## src/rtl/l2_port_arbiter.sv

```systemverilog
// Shares the single L2 port between the I-cache and D-cache miss interfaces.
// One transaction is outstanding at a time. Each completion is followed by a one-cycle mask.
module l2_port_arbiter #(
    parameter int TIMEOUT = 64
) (
    input  logic         clk,
    input  logic         proc_reset,
    input  logic         i_read,
    input  logic [29:0]  i_addr,
    output logic [127:0] i_rdata,
    output logic         i_ready,
    input  logic         d_read,
    input  logic         d_write,
    input  logic [29:0]  d_addr,
    input  logic [31:0]  d_wdata,
    output logic [127:0] d_rdata,
    output logic         d_ready,
    output logic         l2_read,
    output logic         l2_write,
    output logic [29:0]  l2_addr,
    output logic [31:0]  l2_wdata,
    input  logic [127:0] l2_rdata,
    input  logic         l2_ready,
    output logic         err
);

    // state  | meaning
    // IDLE   | no grant; arbitrate the live requests
    // I_BUSY | I-cache owns the L2 port
    // D_BUSY | D-cache owns the L2 port
    // HOLD   | one-cycle mask for the stale request that follows a completion
    typedef enum logic [1:0] {IDLE, I_BUSY, D_BUSY, HOLD} state_t;

    localparam logic [15:0] ERR_CNT = 16'(TIMEOUT - 1);

    state_t      state;
    logic        last_d;
    logic [15:0] busy_cnt;
    logic        i_req;
    logic        d_req;

    assign i_req = i_read;
    assign d_req = d_read | d_write;

    always_ff @(posedge clk) begin
        if (proc_reset) begin
            state    <= IDLE;
            last_d   <= 1'b0;
            busy_cnt <= 16'd0;
            err      <= 1'b0;
        end else begin
            case (state)
                IDLE: begin
                    // On a contest, the requester not served last wins.
                    if (i_req && (!d_req || last_d)) begin
                        state    <= I_BUSY;
                        busy_cnt <= 16'd0;
                    end else if (d_req) begin
                        state    <= D_BUSY;
                        busy_cnt <= 16'd0;
                    end
                end
                I_BUSY, D_BUSY: begin
                    if (busy_cnt == ERR_CNT) begin
                        err <= 1'b1;
                    end
                    if (l2_ready) begin
                        state  <= HOLD;
                        last_d <= (state == D_BUSY);
                    end else if (busy_cnt != 16'hFFFF) begin
                        busy_cnt <= busy_cnt + 16'd1;
                    end
                end
                HOLD: state <= IDLE;
                default: state <= IDLE;
            endcase
        end
    end

    // Commands follow the live request level of the current owner.
    always_comb begin
        l2_read  = 1'b0;
        l2_write = 1'b0;
        l2_addr  = 30'd0;
        l2_wdata = 32'd0;
        i_ready  = 1'b0;
        i_rdata  = 128'd0;
        d_ready  = 1'b0;
        d_rdata  = 128'd0;
        case (state)
            I_BUSY: begin
                l2_read = i_read;
                l2_addr = i_addr;
                if (l2_ready) begin
                    i_ready = 1'b1;
                    i_rdata = l2_rdata;
                end
            end
            D_BUSY: begin
                l2_write = d_write;
                l2_read  = d_read & ~d_write;
                l2_addr  = d_addr;
                l2_wdata = d_wdata;
                if (l2_ready) begin
                    d_ready = 1'b1;
                    d_rdata = l2_rdata;
                end
            end
            default: ;
        endcase
    end

endmodule

```

## config.mk

```make
export PLATFORM = asap7
export DESIGN_NAME = l2_port_arbiter
export DESIGN_NICKNAME = d
export VERILOG_FILES = /design/src/rtl/l2_port_arbiter.sv
export SDC_FILE = /design/constraint.sdc
export NUM_CORES = 1
export LEC_CHECK = 0
export BUFFER_PORTS_ARGS = -buffer_cell BUFx2_ASAP7_75t_R
export CAP_MARGIN = 5
export CORE_AREA = 1 1 18.1 18.3
export CORNER = TC
export DETAILED_ROUTE_END_ITERATION = 10
export DIE_AREA = 0 0 19.1 19.3
export SYNTH_ARGS = -nofsm -noshare
export SYNTH_HDL_FRONTEND = slang
export SYNTH_SLANG_ARGS = --single-unit
export TNS_END_PERCENT = 30
```

## constraint.sdc

```tcl
# times in ps, capacitances in fF
create_clock -name clk -period 260 [get_ports clk]
set_input_delay 13 -clock clk [delete_from_list [all_inputs] [get_ports clk]]
set_output_delay 13 -clock clk [all_outputs]
set_load 1 [all_outputs]
```

Yosys cells after proc, flatten, opt, wreduce, memory -nomap -nowiden:

Index checks and enable logic that the tools add are counted.
Widths: inputs -> output; s select.

* register bits: 20
* memories: 0
* latch bits: 0
* output and inout bits: 323
* input bits: 226
* word-level logic and storage cells: 46
* memory bits (writable): 0
* ROM bits: 0

* div/mod/pow operators: 0
* shift operators: 0
* $lt $le $gt $ge: 0
* equal/unequal tests: 9
* add/subtract/negate cells: 1
* bitwise gates (word level): 3
* reduce and logical (&&, ||, !) cells: 10
* multiplexer cells: 19
* multiply operators: 0

Operators with widths (number)
* $mux 128: 3
* $mux 16: 4
* $pmux 30 s2: 1
* $mux 32: 1
* $pmux 16 s2: 1
* $add 16x1->16 const B: 1
* $eq 16x6->1 const B: 1
* $ne 16x16->1 const B: 1
* $mux 2: 3
* $ne 2x2->1 const B: 3
* $pmux 2 s3: 1
* $reduce_and 2->1: 3
* $eq 2x2->1 const B: 2
* $mux 1: 4
* $reduce_and 4->1: 1
* $ne 3x3->1 const B: 1
* $eq 2x1->1 const B: 1
* $logic_not 2->1: 1
* $pmux 1 s2: 1
* $reduce_bool 2->1: 1
* $reduce_or 2->1: 1
* $and 1x1->1: 1
* $logic_and 1x1->1: 1
* $logic_not 1->1: 1
* 3 further kinds: 3

Longest topological paths before layout:

Gate-level depths: netlist of the first run.

* depth in word-level cells: 6
* depth in mapped cells: 7

Worst setup path after synthesis of the first run:

Ideal clock, no wire load.

* path kind: register to register
* from: register busy_cnt[10]
* to: register busy_cnt[1]
* period minus slack after synthesis: 280.6 ps
* setup slack: -20.6 ps
* stages on the path, launching flop included: 6
* setup time: 6.8 ps
* data required time: 253.2 ps
* path buffers: 0
* data arrival time: 273.8 ps
* path through: DFFHQNx1 OR4x1 OR4x1 OR3x2 AND2x4 AO33x2

* longest elaborated chain between the ends: 3

Ends and longest elaborated chain
* from (decl): line 38 `logic [15:0] busy_cnt;`
* from (signal assigned): line 71 `busy_cnt <= busy_cnt + 16'd1;`
* $ne 16x16->1: line 70 `end else if (busy_cnt != 16'hFFFF) begin`
* $ne 2x2->1 (no line)
* $reduce_and 4->1 (no line)

No other way between the ends.
A chain may end at the register's enable or synchronous reset.

Worst setup path in the final report of the first run:

* from: register state[1]
* to: output port i_rdata[89]

* longest elaborated chain between the ends: 2

Ends and longest elaborated chain
* from (decl): line 36 `state_t state;`
* from (signal assigned): line 47 `state <= IDLE;`
* from (signal assigned): line 56 `state <= I_BUSY;`
* from (signal assigned): line 59 `state <= D_BUSY;`
* $eq 2x1->1: line 90 `case (state)`
* $mux 128: line 90
* to (decl): line 10 `output logic [127:0] i_rdata,`

No other way between the ends.

==> out/results.ini, run 1 <==
[routing]
routed-via-count=7989
routed-wl-m4_um=746
drt_iter0_markers=117
route.m3.wl_mm=1.38
m2_length_mm=1.36
drc=0
ant_nets=0
wire_per_inst_um=3.10
wl_mm=3.80
firstDrtPassIters=4
via_per_inst=6.53

[floorplanning]
ioPinCount=549
fp-row-count=63
start_util=0.174
die_y_um=19.3
coreArea_um2=290
fp.dieW_um=19.1
fp.dieArea_um2=369

[setup_path]
crit_buf_inv=5
cp-end-kind=primary output
crit_fanout=9
slowest_delay_ps=63
cp_data_required_time_ps=247
cp_slowest_cell=DFFHQNx1
crit_type=reg -> out
arrival_ps=282
path_delay_family=buffers and inverters
cp_cell_sequence=BUFx3, AND3x4, BUFx12f, BUFx6f, BUFx12f, AND2x2, BUFx3
cp-start-kind=flop

[global_route]
grt_pass1_wl_mm=4.72
track_usage=0.107
grt_overflow_total=0
grt_pass1_vias=7117
grt_max_degree=48

[final_layout]
n_antenna_cell=0
synthToLayoutAreaGrowth_pct=129
drive_gt1_frac=0.861
final_nets=1325
stdcell_count=1224

[timing]
finalCriticalPeriod_ps=295
timing.fmax_mhz=3390
period_share=1.14
hold_slack_ps=8.37
slew_headroom=0.793
slew_viol_final=0
setup_ws_ps=-35.2
rsz0062_at_grt=yes
finalClockSkew_ps=3.35
tightest_slew_ps=66.3
hold_viol=0
setup_viol=305

[hold_path]
hp-class=in -> reg

[outcome]
violations=negative setup slack
status=finished with violations

[synthesis]
async_flop_share=0
ys_ff_latch=20
synthDistinctLibCells=33
syn_area_per_cell_um2=0.0997
synth-seq-area-share=0.116
syn-instance-count=506
netlist_area_um2=50.5
synth_nets=732
ys_warn_count=1
synth-main-ff-cell=DFFHQNx1

[job]
drv_cap=0

[pwr]
power_density_mw_per_mm2=5490
ir_drop_mv=2.35
p_leak_nw=167

[cts]
cts_sinks=20
clk_pin_slew_ps=24
clk_path_buf_depth=2
root_buffer=BUFx4
cts_tree=done
cts_buffers=3
cts.htree.levels=1
clk_latency_ps=53

[placement]
place.gp.congestion=0.616
dpl_worst_slack_ps=-13.7
port_buffers=548
dp.cells=1178
hpwl_mm=2.99

-- metal layers --
metal,vias up,global-route usage,share of wire
M1,2860,-,-
M2,3989,0.229,0.36
M3,870,0.166,0.36
M4,270,0.101,0.20
M5,0,0.0392,0.083
M6,0,0,0
M7,-,0,0
-- sequential cells by signal, summed over array words and instances (netlist names) --
register	count
err	1
state	2
busy_cnt	16
last_d	1
-- cell families after synthesis --
group / count (synthesis) / share of synthesized area
buf+inv: 61 / 0.0818
simple gates: 354 / 0.627
flops: 20 / 0.116
fa+ha+maj: 1 / 0.00260
xor+xnor: 2 / 0.00636
compound gates: 68 / 0.166
-- Yosys cell counts, types with 3 or more instances --
cell type | instances | share of area
INVx1 | 12 | 0.010
OR3x1 | 6 | 0.010
AND5x1 | 5 | 0.012
AND4x1 | 4 | 0.0081
BUFx2 | 47 | 0.068
OR2x2 | 6 | 0.010
NAND2x1 | 7 | 0.012
AOI221x1 | 3 | 0.012
AO22x1 | 30 | 0.078
DFFHQNx1 | 20 | 0.12
NOR2x1 | 8 | 0.014
OR5x1 | 3 | 0.0069
OR4x1 | 11 | 0.022
AND3x1 | 38 | 0.066
AND2x2 | 261 | 0.45
OA21x2 | 10 | 0.020
AO21x1 | 9 | 0.016
OAI21x1 | 7 | 0.016
-- metrics by stage --
| step | TNS [ps] | total power, mW | utilization | cell area (µm²) |
|---|---|---|---|---|
| floorplan | -71.0 | 0.276 | - | 50.6 |
| global route | -10103 | 0.653 | 0.398 | 116 |
| finish | -7510 | 0.635 | 0.398 | 116 |
| detailed placement | -58.4 | 0.462 | 0.330 | 95.9 |
| global placement | -24.1 | 0.462 | 0.330 | 95.9 |
| CTS | -6978 | 0.590 | 0.372 | 108 |
-- repair_timing --
| item | in CTS | in global routing |
|---|---|---|
| setup buffers | 13 | 4 |
| hold buffers | 2 | 0 |
| resized for setup | 181 | 155 |
| cloned | 13 | 11 |
| setup endpoints to repair | 328 | 338 |
| endpoints found under the hold margin | 1 | 0 |
| pin swaps | 0 | 13 |
-- worst register-to-register path, stage by stage (launching register included) --
cell and delay [ps]:
DFFHQNx1 64, BUFx3 24, BUFx3 16, XNOR2x2 35, OR2x2 26, OR3x2 46
AND2x4 32, AO33x2 39
-- layout make-up --
class	count	area, µm²
clock buffers	4	0.423
repair buffers	637	59.7
well taps	126	3.67
flip-flops and latches	20	5.83
inverters	12	0.554
multi-input cells	425	45.5
fillers	1358	175
-- report_power, final --
group	switching, mW	leakage, nW	internal (mW)
clock network	0.0300	0.495	0.0280
registers	0.00212	4.40	0.0936
logic	0.191	162	0.290
-- final timing paths --
path                            startpoint  depth (start not counted)     endpoint  slack (ps)
worst min register to register         err                          2          err          68
worst max-delay path              state[1]                          7  i_rdata[89]         -35
worst min-delay path              l2_ready                          4  busy_cnt[6]           8
worst max register to register    state[1]                          7  busy_cnt[4]         -24
-- cell usage in the layout (no fill, tap or decap), types with 2 or more instances in the layout --
cell,instances
BUFx3,72
BUFx2,447
OR5x1,3
BUFx4,5
OA21x2,10
NAND2x1,7
AO21x1,9
NOR2x1,8
BUFx24,2
OR3x1,6
INVx2,2
AND4x1,4
OAI21x1,7
AND3x4,2
AND5x1,5
BUFx6f,91
AO22x1,18
AND2x2,184
OR2x2,5
BUFx12f,16
OR4x1,11
AO33x2,2
INVx1,10
AOI221x1,3
AND2x4,79
BUFx16f,7
AOI21x1,2
AO22x2,12
DFFHQNx1,20
AND3x1,36
Power figures use the tool's default switching activity.
==> run 2, diff against run 1 <==
--- a/config.mk
+++ b/config.mk
@@ -5,12 +5,15 @@
 export SDC_FILE = /design/constraint.sdc
 export NUM_CORES = 1
 export LEC_CHECK = 0
+export ABC_AREA = 1
 export BUFFER_PORTS_ARGS = -buffer_cell BUFx2_ASAP7_75t_R
 export CAP_MARGIN = 5
-export CORE_AREA = 1 1 18.1 18.3
+export CELL_PAD_IN_SITES_DETAIL_PLACEMENT = 0
+export CELL_PAD_IN_SITES_GLOBAL_PLACEMENT = 2
+export CORE_UTILIZATION = 15
 export CORNER = TC
 export DETAILED_ROUTE_END_ITERATION = 10
-export DIE_AREA = 0 0 19.1 19.3
+export PLACE_DENSITY_LB_ADDON = 0.1
 export SYNTH_ARGS = -nofsm -noshare
 export SYNTH_HDL_FRONTEND = slang
 export SYNTH_SLANG_ARGS = --single-unit
==> constraint.sdc (replaced) <==
# times in ps, capacitances in fF
create_clock -name clk -period 260 [get_ports clk]
set_input_delay 13 -clock clk [delete_from_list [all_inputs] [get_ports clk]]
set_output_delay 13 -clock clk [all_outputs]
set_load 5 [all_outputs]
==> out/results.ini, run 2 <==
[setup_path]
cp_data_required_time_ps=247
crit_fanout=16
crit_buf_inv=5
cp_cell_sequence=BUFx3, INVx3, NOR2x2, BUFx10, BUFx12f, AND3x1, BUFx3
arrival_ps=278
cp-end-kind=primary output
cpMostUsedCell=BUFx3
cp-start-kind=flop
cp_slowest_cell=DFFHQNx1
path_delay_family=buffers and inverters
crit_type=reg -> out
slowest_delay_ps=58

[job]
drv_cap=0

[synthesis]
synthTopCellsByCount=AND3x1, BUFx2, NAND2x1
yosysMostFrequentCell=AND3x1
synthTopCellsByArea=AND3x1, DFFHQNx1, BUFx2
synth_top_area_share=0.438
synthDistinctLibCells=24
synth-main-ff-cell=DFFHQNx1
syn_area_per_cell_um2=0.0979
synth-seq-area-share=0.0998
ys_warn_count=1
synth_nets=823
netlist_area_um2=58.5
synth_area_leader_cell=AND3x1
ys_ff_latch=20
async_flop_share=0
syn-instance-count=597

[floorplanning]
fp.dieArea_um2=473
die_y_um=21.7
ioPinCount=549
fp.dieW_um=21.7
coreArea_um2=383
fp-row-count=72
start_util=0.153

[routing]
wl_mm=4.00
via_per_inst=6.48
m2_length_mm=1.31
drc=0
wire_per_inst_um=3.10
routed-wl-m4_um=574
firstDrtPassIters=4
ant_nets=0
route.m3.wl_mm=1.74
drt_iter0_markers=160
routed-via-count=8373

[timing]
timing.fmax_mhz=3440
period_share=1.12
finalCriticalPeriod_ps=291
finalClockSkew_ps=3.47
rsz0062_at_grt=yes
setup_ws_ps=-30.6
slew_headroom=0.602
tightest_slew_ps=127
hold_viol=0
setup_viol=320
slew_viol_final=0

[final_layout]
reg.largest.list=busy_cnt: 16 flops, state: 2 flops
synthToLayoutAreaGrowth_pct=103
drive_gt1_frac=0.615
final_cell_mix=BUFx2, BUFx3, AND3x1, BUFx6f, NAND2x1
fillerInstances=2028
regArea_um2=5.83
final_cell_area_um2=118
final_nets=1377
final_common_cell=BUFx2
multi_input_area_um2=48.2
top_register=busy_cnt
largest_reg_flops=16
n_antenna_cell=0

[global_route]
track_usage=0.0932
grt_pass1_wl_mm=5.32
grt_max_degree=80
grt_pass1_vias=7549
grt_overflow_total=0

[pwr]
seq_power_share=0.069
power_frac_clock=0.024
switching_share=0.518
p_leak_nw=148
p_int_mw=1.04
switching_power_mw=1.12
power_density_mw_per_mm2=18200
power_mw=2.16
comb_power_share=0.907
ir_drop_mv=3.46

[cts]
clk_latency_ps=54
clk_path_buf_depth=2
root_buffer=BUFx4
clk_pin_slew_ps=24
cts_buffers=3
cts_hold_buf=0
cts_sinks=20
cts_tree=done
cts.htree.levels=1

[placement]
placedInstanceArea_um2=103
hpwl_mm=3.22
dpl_worst_slack_ps=-2.13
place.gp.congestion=0.569
port_buffers=548

[outcome]
violations=negative setup slack
status=finished with violations

[hold_path]
hp-class=in -> reg

-- run 2: cell types whose count changed after synthesis, sizes merged, moves of 11 or more --
cell | previous run | this run
AND3 | 38 | 293
AND2 | 263 | 10
NAND2 | 7 | 43
BUF | 49 | 81
NOR2 | 8 | 37
AOI21 | 2 | 20
INV | 12 | 23
OR4 | 11 | 0
-- run 2: power groups by stage --
stage	registers (mW)	logic [mW]	clock network, mW
floorplan	0.155	1.07	0
global placement	0.157	1.58	0
detailed placement	0.157	1.56	0
CTS	0.149	1.79	0.0531
global route	0.151	2.03	0.0551
finish	0.149	1.96	0.0509
-- run 2: tightest hold or removal path: cells and delay by family --
family | cells | cell delay [ps]
buffers and inverters | 2 | 44
AOI/OAI and AO/OA | 1 | 12
-- run 2: area by class of cell --
class	instances	share of cell area
sequential	20	0.0492
multi-input combinational	473	0.407
timing repair buffer	630	0.497
inverter	23	0.00886
clock buffer	3	0.00258
tap	144	0.0355
-- run 2: timing repair --
item / CTS / global route
gates resized for setup: 245 / 204
endpoints found under the setup margin: 322 / 338
hold endpoints to repair: 0 / 0
gates cloned: 10 / 11
pin swaps: 31 / 66
setup buffers: 7 / 1
-- run 2: routing by layer --
metal | GRT usage | part of all wire
M2 | 0.166 | 0.33
M3 | 0.173 | 0.43
M4 | 0.0709 | 0.14
M5 | 0.0521 | 0.094
M6 | 0 | 0
M7 | 0 | 0
-- run 2: cells by family (layout without fill, tap and decap cells) --
| family | after synthesis | after routing | share of synthesized area |
|---|---|---|---|
| simple gates | 392 | 392 | 0.603 |
| compound gates | 70 | 70 | 0.145 |
| buf+inv | 104 | 656 | 0.122 |
| flops | 20 | 20 | 0.0998 |
| xor+xnor | 10 | 10 | 0.0274 |
| fa+ha+maj | 1 | 1 | 0.00224 |
-- run 2: worst paths after layout --
kind | startpoint | endpoint | slack (ps) | cells past startpoint
worst max-delay path | state[0] | d_rdata[102] | -31 | 7
worst min-delay path | proc_reset | busy_cnt[4] | 1 | 3
worst min register to register | err | err | 54 | 1
worst max register to register | state[1] | busy_cnt[5] | -14 | 9
-- run 2: per-stage QoR --
step	util	setup TNS (ps)	std cells	hold WS (ps)
final	0.309	-6305	1293	1.17
after global routing	0.309	-9792	1293	2.75
after CTS	0.290	-7629	1282	0.874
after detailed placement	0.268	-30.8	1262	54.4
after global placement	0.268	0	1262	55.0
after floorplan	-	-379	597	22.2
==> run 3, diff against run 2 <==
--- a/config.mk
+++ b/config.mk
@@ -6,7 +6,7 @@
 export NUM_CORES = 1
 export LEC_CHECK = 0
 export ABC_AREA = 1
-export BUFFER_PORTS_ARGS = -buffer_cell BUFx2_ASAP7_75t_R
+export BUFFER_PORTS_ARGS = -buffer_cell BUFx4_ASAP7_75t_R
 export CAP_MARGIN = 5
 export CELL_PAD_IN_SITES_DETAIL_PLACEMENT = 0
 export CELL_PAD_IN_SITES_GLOBAL_PLACEMENT = 2
==> out/results.ini, run 3 (synthesized netlist as in run 2, its figures left out) <==
[global_route]
track_usage=0.0954
grt_pass1_wl_mm=5.44
grt_overflow_total=0
grt_max_degree=114
grt_pass1_vias=7692

[cts]
cts.htree.levels=1
clk_latency_ps=53
clk_pin_slew_ps=24
cts_sinks=20
cts_tree=done
cts_buffers=3
clk_path_buf_depth=2
root_buffer=BUFx4

[routing]
drc=0
ant_nets=0
wire_per_inst_um=3.07
routed-via-count=8196
drt_iter0_markers=146
wl_mm=3.96
via_per_inst=6.34
firstDrtPassIters=4

[timing]
fin_tns_setup_ps=-6792
slew_viol_final=0
hold_viol=0
tightest_slew_ps=212
timing.fmax_mhz=3450
period_share=1.11
rsz0062_at_grt=yes
setup_viol=336
slew_headroom=0.338
setup_ws_ps=-29.7
finalCriticalPeriod_ps=290
finalClockSkew_ps=2.23

[placement]
placedInstanceArea_um2=119
hpwl_mm=3.24
dpl_worst_slack_ps=-7.33
port_buffers=548
place.gp.congestion=0.579

[outcome]
violations=negative setup slack
status=finished with violations

[setup_path]
crit_type=reg -> out
cp-start-kind=flop
cp-end-kind=primary output
arrival_ps=277
cp_data_required_time_ps=247
crit_fanout=8

[floorplanning]
fp.dieArea_um2=473
fp.dieW_um=21.7
ioPinCount=549
coreArea_um2=383
fp-row-count=72
start_util=0.153
die_y_um=21.7

[final_layout]
final_common_cell=BUFx6f
post-route-util=0.365
reg.largest.list=busy_cnt: 16 flops, state: 2 flops
drive_gt1_frac=0.632
final_nets=1376
n_antenna_cell=0
top_register=busy_cnt
synthToLayoutAreaGrowth_pct=139
final_cell_area_um2=140
largest_reg_flops=16
final_cell_mix=BUFx6f, BUFx4, AND3x1, NAND2x1, BUFx3

[pwr]
ir_drop_mv=4.19
p_leak_nw=206
power_mw=2.40
power_density_mw_per_mm2=17100

[job]
drv_cap=0

[hold_path]
hp-class=in -> reg

[run 3: worst paths after layout]
kind | from | to | slack (ps) | cells after the start
worst min register to register | err | err | 54 | 1
worst max register to register | state[1] | busy_cnt[5] | -23 | 9
worst min-delay path | proc_reset | busy_cnt[3] | 3 | 3
worst max-delay path | state[1] | i_rdata[109] | -30 | 7
[run 3: area by class of cell]
cell class / instances / area [µm²]
fillers: 1898 / 243
multi-input cells: 473 / 47.8
inverters: 23 / 1.06
well taps: 144 / 4.20
repair buffers: 629 / 80.8
flip-flops and latches: 20 / 5.83
clock buffers: 3 / 0.306
[run 3: power breakdown]
part           leakage, nW  total (mW)  switching, mW  internal, mW
sequential            4.44       0.148         0.0186         0.129
clock                0.358      0.0515         0.0304        0.0211
combinational          202        2.20           1.09          1.10
[run 3: worst max-delay path, cell delays in order, from the launching register on]
cell and delay (ps):
DFFHQNx1 57, BUFx3 25, INVx3 11, NOR2x2 19, BUFx6f 28, BUFx24 28
AND3x4 29, BUFx6f 20
[run 3: metal layers]
| metal | vias up | wire (µm) | track usage |
|---|---|---|---|
| M7 | - | 0 | 0 |
| M6 | 2 | 0 | 0 |
| M5 | 2 | 379 | 0.0537 |
| M4 | 290 | 546 | 0.0671 |
| M3 | 704 | 1710 | 0.176 |
| M2 | 4001 | 1330 | 0.176 |
| M1 | 3197 | - | - |
[run 3: metrics by stage]
| step | instances | hold WS (ps) |
|---|---|---|
| 6_report | 1292 | 3.03 |
| 3_3_place_gp | 1263 | 49.2 |
| 4_1_cts | 1287 | 4.03 |
| 3_5_place_dp | 1263 | 49.3 |
| 5_1_grt | 1292 | 5.05 |
| 2_1_floorplan | 597 | 22.2 |
[run 3: repair_timing]
action                                  4_1_cts  5_1_grt
endpoints found under the hold margin         9        0
gates resized for setup                     480      176
cloned                                       10        5
hold buffers                                  1        0
endpoints found under the setup margin      326      338
setup buffers                                10        0
pin swaps                                    83       72
